[src/rtl/mult_pkg.sv]
// Shared definitions for the shift-and-add multiplier family: FSM state
// encoding and the iteration-counter width helper.
package mult_pkg;

    typedef enum logic [1:0] {
        S_IDLE = 2'd0,
        S_CALC = 2'd1,
        S_DONE = 2'd2
    } state_t;

    // Smallest r with 2**r >= value; callers pass CW+1 to size the iteration counter.
    function automatic int clog2(input int value);
        int r;
        r = 0;
        while ((1 << r) < value) begin
            r = r + 1;
        end
        return r;
    endfunction

endpackage

[src/rtl/mul_sign_adj.sv]
// Conditional two's-complement negate: yields -val_i when neg_i is set, val_i otherwise.
// Used both to take operand magnitudes and to restore the sign of the product.
module mul_sign_adj #(
    parameter int W = 8
) (
    input  logic [W-1:0] val_i,
    input  logic         neg_i,
    output logic [W-1:0] val_o
);

    assign val_o = neg_i ? (~val_i + W'(1)) : val_i;

endmodule

[src/rtl/shift_add_mult.sv]
// Sequential shift-and-add multiplier: one add/shift per cycle over CW iterations,
// optional two's-complement mode via sign-magnitude conversion, registered product.
module shift_add_mult
    import mult_pkg::*;
#(
    parameter int MW        = 16,
    parameter int CW        = 4,
    parameter bit SIGNED_EN = 1'b1
) (
    input  logic             clk,
    input  logic             rst,
    input  logic             St,
    input  logic             Sgn,
    input  logic [MW-1:0]    Mult,
    input  logic [CW-1:0]    Mcand,
    output logic [MW+CW-1:0] product,
    output logic             Done,
    output logic             Busy
);

    localparam int PW   = MW + CW;
    localparam int CNTW = clog2(CW + 1);

    state_t          state_q;
    logic [CNTW-1:0] cnt_q;
    logic [PW:0]     acc_q;
    logic [PW:0]     acc_d;
    logic [PW:0]     acc_sum;
    logic [MW-1:0]   mult_q;
    logic            neg_q;
    logic [PW-1:0]   product_q;
    logic            done_q;
    logic            busy_q;

    logic            signed_eff;
    logic            mult_neg;
    logic            mcand_neg;
    logic [MW-1:0]   mult_abs;
    logic [CW-1:0]   mcand_abs;
    logic [PW-1:0]   prod_adj;

    assign signed_eff = Sgn & SIGNED_EN;
    assign mult_neg   = signed_eff & Mult[MW-1];
    assign mcand_neg  = signed_eff & Mcand[CW-1];

    // Magnitudes are read as unsigned, so -2**(W-1) maps cleanly onto 2**(W-1).
    mul_sign_adj #(.W(MW)) u_abs_mult (
        .val_i (Mult),
        .neg_i (mult_neg),
        .val_o (mult_abs)
    );

    mul_sign_adj #(.W(CW)) u_abs_mcand (
        .val_i (Mcand),
        .neg_i (mcand_neg),
        .val_o (mcand_abs)
    );

    mul_sign_adj #(.W(PW)) u_neg_prod (
        .val_i (acc_q[PW-1:0]),
        .neg_i (neg_q),
        .val_o (prod_adj)
    );

    // The top acc bit is always zero entering an iteration, so the upper add cannot overflow.
    always_comb begin
        acc_sum = acc_q;
        if (acc_q[0]) begin
            acc_sum[PW:CW] = {1'b0, acc_q[PW-1:CW]} + {1'b0, mult_q};
        end
        acc_d = {1'b0, acc_sum[PW:1]};
    end

    always_ff @(posedge clk or posedge rst) begin
        if (rst) begin
            state_q   <= S_IDLE;
            cnt_q     <= '0;
            acc_q     <= '0;
            mult_q    <= '0;
            neg_q     <= 1'b0;
            product_q <= '0;
            done_q    <= 1'b0;
            busy_q    <= 1'b0;
        end else begin
            done_q <= 1'b0;
            case (state_q)
                S_IDLE: begin
                    if (St) begin
                        mult_q  <= mult_abs;
                        acc_q   <= {{(MW + 1){1'b0}}, mcand_abs};
                        neg_q   <= mult_neg ^ mcand_neg;
                        cnt_q   <= '0;
                        busy_q  <= 1'b1;
                        state_q <= S_CALC;
                    end
                end
                S_CALC: begin
                    acc_q <= acc_d;
                    cnt_q <= cnt_q + CNTW'(1);
                    if (cnt_q == CNTW'(CW - 1)) begin
                        state_q <= S_DONE;
                    end
                end
                S_DONE: begin
                    product_q <= prod_adj;
                    done_q    <= 1'b1;
                    busy_q    <= 1'b0;
                    state_q   <= S_IDLE;
                end
                default: begin
                    state_q <= S_IDLE;
                end
            endcase
        end
    end

    assign product = product_q;
    assign Done    = done_q;
    assign Busy    = busy_q;

endmodule

[config.mk]
export PLATFORM = asap7
export DESIGN_NAME = shift_add_mult
export DESIGN_NICKNAME = d
export VERILOG_FILES = /design/src/rtl/mult_pkg.sv /design/src/rtl/mul_sign_adj.sv /design/src/rtl/shift_add_mult.sv
export SDC_FILE = /design/constraint.sdc
export NUM_CORES = 1
export LEC_CHECK = 0
export ABC_CLOCK_PERIOD_IN_PS = 405
export BUFFER_PORTS_ARGS = -buffer_cell BUFx2_ASAP7_75t_R
export CORE_ASPECT_RATIO = 0.5
export CORE_MARGIN = 0.5
export CORE_UTILIZATION = 30
export CORNER = BC
export CTS_CLUSTER_DIAMETER = 30
export DETAILED_ROUTE_END_ITERATION = 6
export GPL_TIMING_DRIVEN = 0
export PLACE_DENSITY = 0.56
export SYNTH_ARGS = -nofsm -noshare
export SYNTH_HDL_FRONTEND = slang
export SYNTH_SLANG_ARGS = --single-unit
[constraint.sdc]
# times in ps, capacitances in fF
create_clock -name clk -period 405 [get_ports clk]
set_input_delay 81 -clock clk [delete_from_list [all_inputs] [get_ports clk]]
set_output_delay 81 -clock clk [all_outputs]
set_load 2 [all_outputs]
==> flow_metrics.py, run 1 <==
metrics = {
    "global_routing": {
        "grt_usage": 0.0692,
        "vias_in_the_first_global_route": 4432,
        "globalRouteOverflowTotal": 0,
        "grt_first_pass_wirelength_microns": 2280,
        "grt_max_degree": 38,
    },
    "sta": {
        "maxClockFrequency_mhz": 3440,
        "setup-tns-final_ps": 0,
        "timing.max_slew.rel_slack": 0.597,
        "rsz_0062_raised_after_global_routing": "false",
        "final_min_period_over_clock_period": 0.718,
        "worst-slew-pin-transition_ps": 129,
        "finalHoldViolations": 0,
        "finalWorstPathRequiredPeriod_ps": 291,
        "finClkSkew_ps": 2.81,
        "finalSetupViolCount": 0,
        "slew_violations": 0,
    },
    "final_layout": {
        "area_growth_pct": 15.9,
        "filler_cell_count": 1123,
        "final_design_area_no_fill_sq_um": 80.1,
        "antennaDiodeCount": 0,
        "drive_gt1_frac": 0.413,
        "design.final.nets": 656,
    },
    "run": {
        "max_cap_violations": 0,
    },
    "critical_path": {
        "ff2ff_setup_slack_ps": 114,
        "worstSetupStartpointType": "flop",
        "critical_path_required_ps": 432,
        "worst-endpoint-arrival_ps": 318,
        "timing_worst_setup_path_type": "reg -> reg",
        "crit_path_end_kind": "flop",
        "cp_max_fo": 7,
    },
    "route": {
        "antenna_violating_nets_post_route": 0,
        "drt_iter0_markers": 85,
        "route.vias.total": 4951,
        "routed_wirelength_microns": 1460,
        "vias_per_cell": 6.94,
        "dr.pass1.iters": 4,
        "drt_drc_violations_left": 0,
        "post_drt_wl_per_cell_microns": 2.04,
    },
    "clocking": {
        "clock_tree.buffer_depth": 2,
        "depth_of_the_cts_h_tree": 3,
        "root_buffer": "BUFx8_ASAP7_75t_R",
        "post-cts-setup-buffers": 0,
        "cts-resized-gates": 0,
        "worst_skew_pair.late_latency_ps": 41,
        "post_cts_hold_buffer_count": 0,
        "cts_tree": "done",
        "tritoncts_num_sinks": 64,
        "clk_transition_reported_paths_ps": 12,
        "tritoncts.num_buffers": 9,
    },
    "placed_design": {
        "placement.io_buffers": 44,
        "hpwlAfterDp_microns": 1140,
        "globalplace.congestion": 0.555,
        "placed_cell_area_sq_um": 77.7,
    },
    "pwr": {
        "vdd.ir_drop.worst_uv": 5680,
        "clock_network_fraction_of_total_power": 0.107,
        "power.static_leakage_uw": 0.0461,
        "seq_power_share": 0.226,
        "switching_share": 0.392,
        "power-per-cell-area_mw_per_mm2": 27900,
        "switchingPower_uw": 876,
        "power_frac_comb": 0.667,
        "power.internal_uw": 1360,
        "power_uw": 2230,
    },
    "synth": {
        "synth_area_leaders": "DFFASRHQNx1_ASAP7_75t_R (35%), XNOR2x2_ASAP7_75t_R (6.3%), XOR2x2_ASAP7_75t_R (6.0%)",
        "synth_top_area_cell": "DFFASRHQNx1_ASAP7_75t_R",
        "synthArstFlopShare": 1.00,
        "synthesis.yosys.warnings": 1,
        "syn_avg_cell_area_sq_um": 0.135,
        "postSynthRegisterBits": 64,
        "seq_area_frac_synth": 0.351,
        "netlist-cell-type-count": 37,
        "yosys_most_used_dff": "DFFASRHQNx1_ASAP7_75t_R",
        "post_synth_inst_count": 512,
        "syn-cell-area_sq_um": 69.1,
        "synth.top_cell.area_share": 0.351,
    },
    "status": {
        "run_status": "finished, final reports clean",
    },
    "min_path": {
        "hold_class": "reg -> reg",
    },
    "floorplan": {
        "die_height_microns": 11.7,
        "rows": 39,
        "width_of_the_die_microns": 22.5,
        "initial_utilization": 0.307,
        "die_area_sq_um": 264,
        "io_count": 46,
        "core_area_sq_um": 225,
    },
}
==> placed cells by master, fill, tap and decap left out, types with 14 or more instances in the layout <==
| cell type | count |
|---|---|
| BUFx2_ASAP7_75t_R | 71 |
| DFFASRHQNx1_ASAP7_75t_R | 64 |
| TIEHIx1_ASAP7_75t_R | 64 |
| INVx1_ASAP7_75t_R | 56 |
| OA21x2_ASAP7_75t_R | 40 |
| AO21x1_ASAP7_75t_R | 36 |
| NAND2x1_ASAP7_75t_R | 33 |
| XNOR2x2_ASAP7_75t_R | 27 |
| AND2x2_ASAP7_75t_R | 26 |
| XOR2x2_ASAP7_75t_R | 26 |
| OR3x1_ASAP7_75t_R | 26 |
| OAI21x1_ASAP7_75t_R | 23 |
| AND3x1_ASAP7_75t_R | 21 |
| MAJx2_ASAP7_75t_R | 14 |
==> power groups by stage <==
| stage | sequential, uW | combinational (uW) | clock [uW] |
|---|---|---|---|
| 6_report | 506 | 1490 | 239 |
| 5_1_grt | 514 | 1560 | 247 |
| 4_1_cts | 506 | 1490 | 241 |
| 3_5_place_dp | 511 | 1490 | 0 |
| 3_3_place_gp | 512 | 1480 | 0 |
| 2_1_floorplan | 497 | 1330 | 0 |
==> routing by layer <==
layer,share of wire,GRT usage,up-vias,wire [microns]
M1,-,-,1889,-
M2,0.46,0.173,2789,668
M3,0.45,0.130,234,660
M4,0.069,0.0216,39,100
M5,0.019,0.0145,0,27
M6,0,0,0,0
M7,0,0,-,0
==> per-stage QoR <==
stage               setup WS [ps]  cells  hold WS [ps]   util
floorplan                     109    575          44.1      -
global placement             85.1    697          47.5  0.344
detailed placement           83.6    698          48.2  0.345
CTS                           116    713          48.5  0.356
global route                  110    713          50.6  0.356
finish                        114    713          48.2  0.356
==> worst max-delay path, stage by stage (launching register included) <==
cell	delay [ps]
DFFASRHQNx1_ASAP7_75t_R	61
AND4x2_ASAP7_75t_R	40
AND4x2_ASAP7_75t_R	34
AND5x2_ASAP7_75t_R	35
AND4x2_ASAP7_75t_R	30
AO21x2_ASAP7_75t_R	23
OA21x2_ASAP7_75t_R	19
XNOR2x1_ASAP7_75t_R	16
OA21x2_ASAP7_75t_R	18
==> registers in the layout (all words and copies together), names as in the netlist <==
name     flops
Busy         1
Done         1
acc_q       20
cnt_q        3
mult_q      16
neg_q        1
product     20
state_q      2
==> synthesized netlist by cell type (3+ instances only) <==
| library cell | instances |
|---|---|
| XNOR2x1_ASAP7_75t_R | 4 |
| MAJx2_ASAP7_75t_R | 14 |
| DFFASRHQNx1_ASAP7_75t_R | 64 |
| OR3x1_ASAP7_75t_R | 26 |
| OA211x2_ASAP7_75t_R | 6 |
| BUFx2_ASAP7_75t_R | 26 |
| XNOR2x2_ASAP7_75t_R | 27 |
| AOI21x1_ASAP7_75t_R | 5 |
| BUFx3_ASAP7_75t_R | 7 |
| OR4x1_ASAP7_75t_R | 5 |
| OAI21x1_ASAP7_75t_R | 23 |
| NAND2x1_ASAP7_75t_R | 33 |
| AO221x1_ASAP7_75t_R | 4 |
| BUFx6f_ASAP7_75t_R | 4 |
| INVx1_ASAP7_75t_R | 57 |
| AO32x1_ASAP7_75t_R | 13 |
| AND4x2_ASAP7_75t_R | 3 |
| OR2x2_ASAP7_75t_R | 11 |
| AND4x1_ASAP7_75t_R | 4 |
| AND2x2_ASAP7_75t_R | 26 |
| OA22x2_ASAP7_75t_R | 3 |
| NOR2x1_ASAP7_75t_R | 8 |
| XOR2x2_ASAP7_75t_R | 26 |
| AO21x1_ASAP7_75t_R | 36 |
| OA21x2_ASAP7_75t_R | 40 |
| OR3x4_ASAP7_75t_R | 4 |
| AND3x1_ASAP7_75t_R | 21 |
==> path summary, 6_finish.rpt <==
path / startpoint / to / cells after the start
hold / removal: acc_q[2]$_DFFE_PP0P_ / acc_q[2]$_DFFE_PP0P_ / 1
min in group asynchronous: rst / Busy$_DFFE_PP0P_ / 2
max in group asynchronous: rst / mult_q[11]$_DFFE_PP0P_ / 3
setup / recovery: acc_q[0]$_DFFE_PP0P_ / product[18]$_DFFE_PP0P_ / 8
setup reg to reg: acc_q[0]$_DFFE_PP0P_ / product[18]$_DFFE_PP0P_ / 8
hold reg to reg: acc_q[2]$_DFFE_PP0P_ / acc_q[2]$_DFFE_PP0P_ / 1
==> cells by family after synthesis <==
kind of cell | synth area share
adders and majority gates | 0.0295
xor gates and xnor gates | 0.133
other | 0.000633
DFF | 0.351
and+or+nand+nor | 0.192
AOI/OAI and AO/OA | 0.212
buffers and inverters | 0.0825
==> cell type report <==
cell class | instances | area [sq um] | share of cell area
plain buffers | 38 | 3.21 | 0.0401
flip-flops and latches | 64 | 24.3 | 0.303
inverters | 57 | 2.51 | 0.0313
clock buffers | 12 | 2.11 | 0.0264
clock inverters | 3 | 0.277 | 0.00346
well taps | 78 | 2.27 | 0.0284
multi-input cells | 352 | 39.1 | 0.488
repair buffers | 45 | 3.53 | 0.0441
tie cells | 64 | 2.80 | 0.0350
Power figures use the tool's default switching activity.
==> run 2: changes to the inputs <==
- ABC_AREA: default -> 1
- ABC_CLOCK_PERIOD_IN_PS: 405 -> 234
- PLACE_DENSITY: 0.56 -> 0.57
- clock period: 405 -> 234 ps (I/O delays scaled with it)
==> flow_metrics.py, run 2 <==
metrics = {
    "status": {
        "run_status": "finished, final reports clean",
    },
    "final_layout": {
        "antennaDiodeCount": 0,
        "drive_gt1_frac": 0.298,
        "most-common-layout-cells": "NOR2x1_ASAP7_75t_R (78), AO21x1_ASAP7_75t_R (76), INVx1_ASAP7_75t_R (75)",
        "area_growth_pct": 16.3,
        "instances_no_fill": 775,
        "design.final.nets": 715,
        "layout_commonest_cell": "NOR2x1_ASAP7_75t_R",
    },
    "critical_path": {
        "worstSetupStartpointType": "flop",
        "worst_r2r_path_depth": 9,
        "critical-path-top-cell-by-count": "AOI21x1_ASAP7_75t_R",
        "worst-endpoint-arrival_ps": 251,
        "timing.rr.start": "mult_q[0]$_DFFE_PP0P_",
        "ff2ff_setup_slack_ps": 10,
        "timing_worst_setup_path_type": "reg -> reg",
        "crit_path_top_delay_cell": "DFFASRHQNx1_ASAP7_75t_R",
        "cp.buffers_inverters": 1,
        "critical_path_cell_sequence": "INVx1, NAND2x2, FAx1, NAND2x1, AOI21x1, AOI21x1, XNOR2x2, AO21x1, OAI21x1",
        "r2r-end": "acc_q[9]$_DFFE_PP0P_",
        "critical_path.max_stage_delay_ps": 47,
        "gate_family_responsible_for_the_most_delay_along_the_worst_path": "compound AO/OA/AOI/OAI gates",
        "critical_path_required_ps": 261,
        "cp_max_fo": 4,
        "timing.critical_path.depth": 9,
        "crit_path_end_kind": "flop",
    },
    "floorplan": {
        "die_height_microns": 12.1,
        "rows": 40,
        "die_area_sq_um": 278,
        "initial_utilization": 0.308,
        "core_area_sq_um": 238,
        "width_of_the_die_microns": 23.1,
        "io_count": 46,
    },
    "synth": {
        "post_synth_inst_count": 563,
        "syn-cell-area_sq_um": 73.3,
        "seq_area_frac_synth": 0.331,
        "synth_area_leaders": "DFFASRHQNx1_ASAP7_75t_R (33%), NOR2x1_ASAP7_75t_R (9.3%), AO21x1_ASAP7_75t_R (9.1%)",
        "synth.top_cell.area_share": 0.331,
        "yosys.cell_count.top_type": "NOR2x1_ASAP7_75t_R",
        "yosys_most_used_dff": "DFFASRHQNx1_ASAP7_75t_R",
        "synth_top_area_cell": "DFFASRHQNx1_ASAP7_75t_R",
        "synthesis.yosys.warnings": 1,
        "syn_avg_cell_area_sq_um": 0.130,
        "synthArstFlopShare": 1.00,
        "postSynthRegisterBits": 64,
        "synth.top_cells.by_count": "NOR2x1_ASAP7_75t_R (78), AO21x1_ASAP7_75t_R (76), INVx1_ASAP7_75t_R (76)",
        "netlist-cell-type-count": 38,
    },
    "clocking": {
        "worst_skew_pair.late_latency_ps": 41,
        "root_buffer": "BUFx8_ASAP7_75t_R",
        "cts_tree": "done",
        "cts-resized-gates": 0,
        "depth_of_the_cts_h_tree": 3,
        "clock_tree.buffer_depth": 2,
        "clk_transition_reported_paths_ps": 12,
        "tritoncts_num_sinks": 64,
        "tritoncts.num_buffers": 9,
    },
    "route": {
        "drt_drc_violations_left": 0,
        "route.vias.total": 4958,
        "drt_iter0_markers": 52,
        "vias_per_cell": 6.40,
        "post_drt_wl_per_cell_microns": 1.90,
        "dr.pass1.iters": 3,
        "routed_wirelength_microns": 1470,
        "antenna_violating_nets_post_route": 0,
    },
    "pwr": {
        "power_uw": 3860,
        "power-per-cell-area_mw_per_mm2": 45300,
        "seq_power_share": 0.231,
        "power.internal_uw": 2180,
        "switchingPower_uw": 1680,
        "power_frac_comb": 0.655,
        "clock_network_fraction_of_total_power": 0.114,
        "vdd.ir_drop.worst_uv": 10600,
        "switching_share": 0.434,
        "power.static_leakage_uw": 0.0462,
    },
    "run": {
        "max_cap_violations": 0,
    },
    "sta": {
        "finClkSkew_ps": 2.92,
        "finalSetupViolCount": 0,
        "timing.max_slew.rel_slack": 0.676,
        "setup-tns-final_ps": 0,
        "slew_violations": 0,
        "worst-slew-pin-transition_ps": 104,
        "rsz_0062_raised_after_global_routing": "false",
        "final.setup.worst_slack_ps": 9.81,
        "final_min_period_over_clock_period": 0.958,
        "finalWorstPathRequiredPeriod_ps": 224,
        "finalHoldViolations": 0,
        "maxClockFrequency_mhz": 4460,
    },
    "global_routing": {
        "grt_util_m3": 0.124,
        "groute.layer.m4.usage": 0.0204,
        "global_route.usage.m2": 0.168,
        "vias_in_the_first_global_route": 4568,
        "grt_first_pass_wirelength_microns": 2340,
        "grt_busiest_layer": "M2",
        "globalRouteOverflowTotal": 0,
        "grt_max_degree": 39,
        "grt_usage": 0.0673,
    },
    "placed_design": {
        "place_worst_setup_slack_ps": 1.70,
        "placement.io_buffers": 45,
        "dp_cells": 752,
        "globalplace.congestion": 0.576,
        "hpwlAfterDp_microns": 1190,
    },
    "min_path": {
        "hold_class": "in -> async",
    },
}
run 2: cell types whose count changed in the layout (fill, tap and decap cells not counted), sizes merged, moves of 11 or more:
cell   previous run  this run
OAI21            23        41
XOR2             26        38
OA21             40        13
NOR2              8        80
XNOR2            31        16
AO21             37        76
AO32             13         2
INV              60        87
OR3              30         0
AOI21             5        23
run 2: stage by stage:
| stage | hold slack, ps | cell area [sq um] | utilization |
|---|---|---|---|
| after floorplan | 36.9 | 76.0 | - |
| after global placement | 40.4 | 81.6 | 0.343 |
| after detailed placement | 40.5 | 82.0 | 0.344 |
| after CTS | 22.1 | 84.7 | 0.356 |
| after global routing | 23.4 | 85.2 | 0.358 |
| final | 22.8 | 85.2 | 0.358 |
run 2: cell type report:
cell class / count / area [sq um]
inverter: 84 / 3.83
sequential: 64 / 24.3
clock inverter: 3 / 0.248
fill: 1194 / 153
clock buffer: 13 / 2.39
tap: 80 / 2.33
timing repair buffer: 53 / 4.21
buffer: 25 / 2.67
tie: 64 / 2.80
multi-input combinational: 389 / 42.5
run 2: cell families (layout without fill, tap and decap cells):
logic type,Yosys count,after routing,synth area share
buffers and inverters,109,178,0.0886
flip-flops,64,64,0.331
AO/OA/AOI/OAI,160,160,0.223
adder cells (fa/ha/maj),11,11,0.0207
XOR/XNOR,54,54,0.120
AND/OR/NAND/NOR,164,164,0.216
other,1,64,0.000597
run 2: how the worst max path moves through the flow:
stage,start,to,slack [ps]
after floorplan,acc_q[4]$_DFFE_PP0P_,acc_q[9]$_DFFE_PP0P_,20
after global placement,acc_q[4]$_DFFE_PP0P_,acc_q[9]$_DFFE_PP0P_,5
after detailed placement,acc_q[4]$_DFFE_PP0P_,acc_q[9]$_DFFE_PP0P_,2
after CTS,mult_q[0]$_DFFE_PP0P_,acc_q[9]$_DFFE_PP0P_,2
after global routing,mult_q[0]$_DFFE_PP0P_,acc_q[9]$_DFFE_PP0P_,3
final,mult_q[0]$_DFFE_PP0P_,acc_q[9]$_DFFE_PP0P_,10
run 2: worst register-to-register path, stage by stage (launching register included):
cell and delay (ps):
DFFASRHQNx1_ASAP7_75t_R 47, INVx1_ASAP7_75t_R 13, NAND2x2_ASAP7_75t_R 15, FAx1_ASAP7_75t_R 22, NAND2x1_ASAP7_75t_R 19, AOI21x1_ASAP7_75t_R 18, AOI21x1_ASAP7_75t_R 23, XNOR2x2_ASAP7_75t_R 29
AO21x1_ASAP7_75t_R 17, OAI21x1_ASAP7_75t_R 6
run 2: timing repair:
item                       4_1_cts  5_1_grt
setup buffers                    1        6
pin swaps                        0        2
cloned                           0        0
setup endpoints to repair        1        3
hold buffers                     0        0
run 2: routing by layer:
layer / vias to the layer above / wire, microns
M7: - / 0
M1: 1966 / -
M2: 2779 / 678
M5: 0 / 32
M6: 0 / 0
M3: 171 / 672
M4: 42 / 87
run 2: power by group through the flow:
stage               Combinational, uW  Sequential, uW  Clock (uW)
global placement                 2480             910           0
global route                     2650             908         461
detailed placement               2500             909           0
finish                           2530             891         440
CTS                              2510             898         450
floorplan                        2220             875           0
==> run 3: changes to the inputs <==
- ABC_CLOCK_PERIOD_IN_PS: 234 -> 250
- BUFFER_PORTS_ARGS: -buffer_cell BUFx2_ASAP7_75t_R -> default
- DONT_BUFFER_PORTS: default -> 1
- PLACE_DENSITY: 0.57 -> 0.54
- REMOVE_ABC_BUFFERS: default -> 1
- clock period: 234 -> 250 ps (I/O delays scaled with it)
==> flow_metrics.py, run 3 (same netlist as run 2, synthesis figures left out) <==
metrics = {
    "sta": {
        "finalSetupViolCount": 0,
        "worst-slew-pin-transition_ps": 154,
        "slew_violations": 0,
        "final_min_period_over_clock_period": 0.958,
        "finalWorstPathRequiredPeriod_ps": 239,
        "maxClockFrequency_mhz": 4180,
        "finalHoldViolations": 0,
        "setup-tns-final_ps": 0,
        "hold_ws_ps": 8.64,
        "timing.max_slew.rel_slack": 0.520,
        "rsz_0062_raised_after_global_routing": "false",
        "finClkSkew_ps": 3.69,
    },
    "critical_path": {
        "timing_worst_setup_path_type": "reg -> reg",
        "cp_max_fo": 12,
        "crit_path_end_kind": "flop",
        "worst-endpoint-arrival_ps": 266,
        "worst_r2r_path_depth": 7,
        "worstSetupStartpointType": "flop",
        "critical_path_required_ps": 277,
        "crit_path_top_delay_cell": "DFFASRHQNx1_ASAP7_75t_R",
        "timing.rr.start": "state_q[1]$_DFFE_PP0P_",
        "gate_family_responsible_for_the_most_delay_along_the_worst_path": "compound AO/OA/AOI/OAI gates",
        "ff2ff_setup_slack_ps": 11,
        "critical_path.max_stage_delay_ps": 68,
        "cp.buffers_inverters": 2,
        "r2r-end": "acc_q[0]$_DFFE_PP0P_",
        "critical_path_cell_sequence": "INVx2, NOR2x1, AO21x2, INVx2, AO21x1, AO21x1, OA21x2",
    },
    "global_routing": {
        "grt_max_degree": 38,
        "globalRouteOverflowTotal": 0,
        "vias_in_the_first_global_route": 4253,
        "grt_first_pass_wirelength_microns": 2260,
        "grt_usage": 0.0654,
    },
    "clocking": {
        "clk_transition_reported_paths_ps": 12,
        "tritoncts.num_buffers": 9,
        "worst_skew_pair.late_latency_ps": 42,
        "depth_of_the_cts_h_tree": 3,
        "clock_tree.buffer_depth": 2,
        "root_buffer": "BUFx8_ASAP7_75t_R",
        "tritoncts_num_sinks": 64,
        "cts_tree": "done",
    },
    "final_layout": {
        "final_design_area_no_fill_sq_um": 78.8,
        "design.final.nets": 641,
        "most-common-layout-cells": "NOR2x1_ASAP7_75t_R (77), AO21x1_ASAP7_75t_R (75), INVx1_ASAP7_75t_R (74)",
        "filler_cell_count": 1148,
        "antennaDiodeCount": 0,
        "area_growth_pct": 7.56,
        "layout_commonest_cell": "NOR2x1_ASAP7_75t_R",
        "drive_gt1_frac": 0.221,
    },
    "min_path": {
        "hold_path_depth": 1,
        "hold_class": "in -> reg",
        "min_to": "mult_q[0]$_DFFE_PP0P_",
        "hold_path_startpoint": "Mult[0]",
    },
    "route": {
        "antenna_violating_nets_post_route": 0,
        "route.vias.total": 4618,
        "dr.pass1.iters": 3,
        "post_drt_wl_per_cell_microns": 2.04,
        "drt_drc_violations_left": 0,
        "drt_iter0_markers": 46,
        "vias_per_cell": 6.59,
        "routed_wirelength_microns": 1430,
    },
    "floorplan": {
        "rows": 40,
        "core_area_sq_um": 238,
        "die_height_microns": 12.1,
        "initial_utilization": 0.308,
        "die_area_sq_um": 278,
        "width_of_the_die_microns": 23.1,
        "io_count": 46,
    },
    "pwr": {
        "power.static_leakage_uw": 0.0410,
        "vdd.ir_drop.worst_uv": 10800,
        "power-per-cell-area_mw_per_mm2": 42800,
    },
    "run": {
        "max_cap_violations": 0,
    },
    "placed_design": {
        "hpwlAfterDp_microns": 1110,
        "placed_cell_area_sq_um": 76.0,
        "globalplace.congestion": 0.570,
        "placement.io_buffers": 0,
    },
    "status": {
        "run_status": "finished, final reports clean",
    },
}
## run 3: cell count changes in the layout (fill, tap and decap cells not counted), sizes merged
cell  change
BUF      -73
INV       -1
## run 3: worst max-delay path by stage
stage,depth (start not counted),slack (ps),start,to
5_1_grt,7,0.4,state_q[1]$_DFFE_PP0P_,acc_q[0]$_DFFE_PP0P_
3_5_place_dp,7,-48,state_q[1]$_DFFE_PP0P_,acc_q[1]$_DFFE_PP0P_
3_3_place_gp,7,-47,state_q[1]$_DFFE_PP0P_,acc_q[0]$_DFFE_PP0P_
2_1_floorplan,7,-10,acc_q[0]$_DFFE_PP0P_,product[9]$_DFFE_PP0P_
6_report,7,11,state_q[1]$_DFFE_PP0P_,acc_q[0]$_DFFE_PP0P_
4_1_cts,6,8,state_q[1]$_DFFE_PP0P_,acc_q[3]$_DFFE_PP0P_
## run 3: routing by layer
metal | track usage | up-vias | wire length, microns
M7 | 0 | - | 0
M6 | 0 | 0 | 0
M5 | 0.0187 | 0 | 39
M4 | 0.0283 | 41 | 118
M3 | 0.110 | 175 | 597
M2 | 0.168 | 2586 | 678
M1 | - | 1816 | -
## run 3: what timing repair did
item / in CTS / in global routing
gates cloned: 0 / 0
resized for setup: 4 / 1
setup buffers: 3 / 0
endpoints found under the setup margin: 29 / 1
hold buffers: 0 / 0
## run 3: layout make-up
cell class / count / area [sq um] / area share
timing repair buffer: 4 / 0.642 / 0.00814
multi-input combinational: 389 / 42.6 / 0.540
clock inverter: 2 / 0.146 / 0.00185
tie: 64 / 2.80 / 0.0355
tap: 80 / 2.33 / 0.0296
sequential: 64 / 24.3 / 0.308
clock buffer: 14 / 2.20 / 0.0279
inverter: 84 / 3.86 / 0.0490
## run 3: where the power goes
| group | switching [uW] | internal [uW] |
|---|---|---|
| sequential | 276 | 634 |
| combinational | 1090 | 1000 |
| clock | 148 | 226 |
| total | 1510 | 1860 |
## run 3: worst register-to-register path, stage delays in order, from the launching register on
cell and delay, ps:
DFFASRHQNx1_ASAP7_75t_R 68, INVx2_ASAP7_75t_R 15, NOR2x1_ASAP7_75t_R 38, AO21x2_ASAP7_75t_R 36, INVx2_ASAP7_75t_R 23, AO21x1_ASAP7_75t_R 17
AO21x1_ASAP7_75t_R 12, OA21x2_ASAP7_75t_R 16
## run 3: stage by stage
| stage | setup slack [ps] | power (uW) | util | std cells |
|---|---|---|---|---|
| after floorplan | -9.61 | 2800 | - | 601 |
| after global placement | -47.1 | 3000 | 0.318 | 681 |
| after detailed placement | -47.6 | 3010 | 0.319 | 682 |
| after CTS | 8.07 | 3400 | 0.331 | 701 |
| after global routing | 0.364 | 3520 | 0.331 | 701 |
| final | 10.6 | 3370 | 0.331 | 701 |
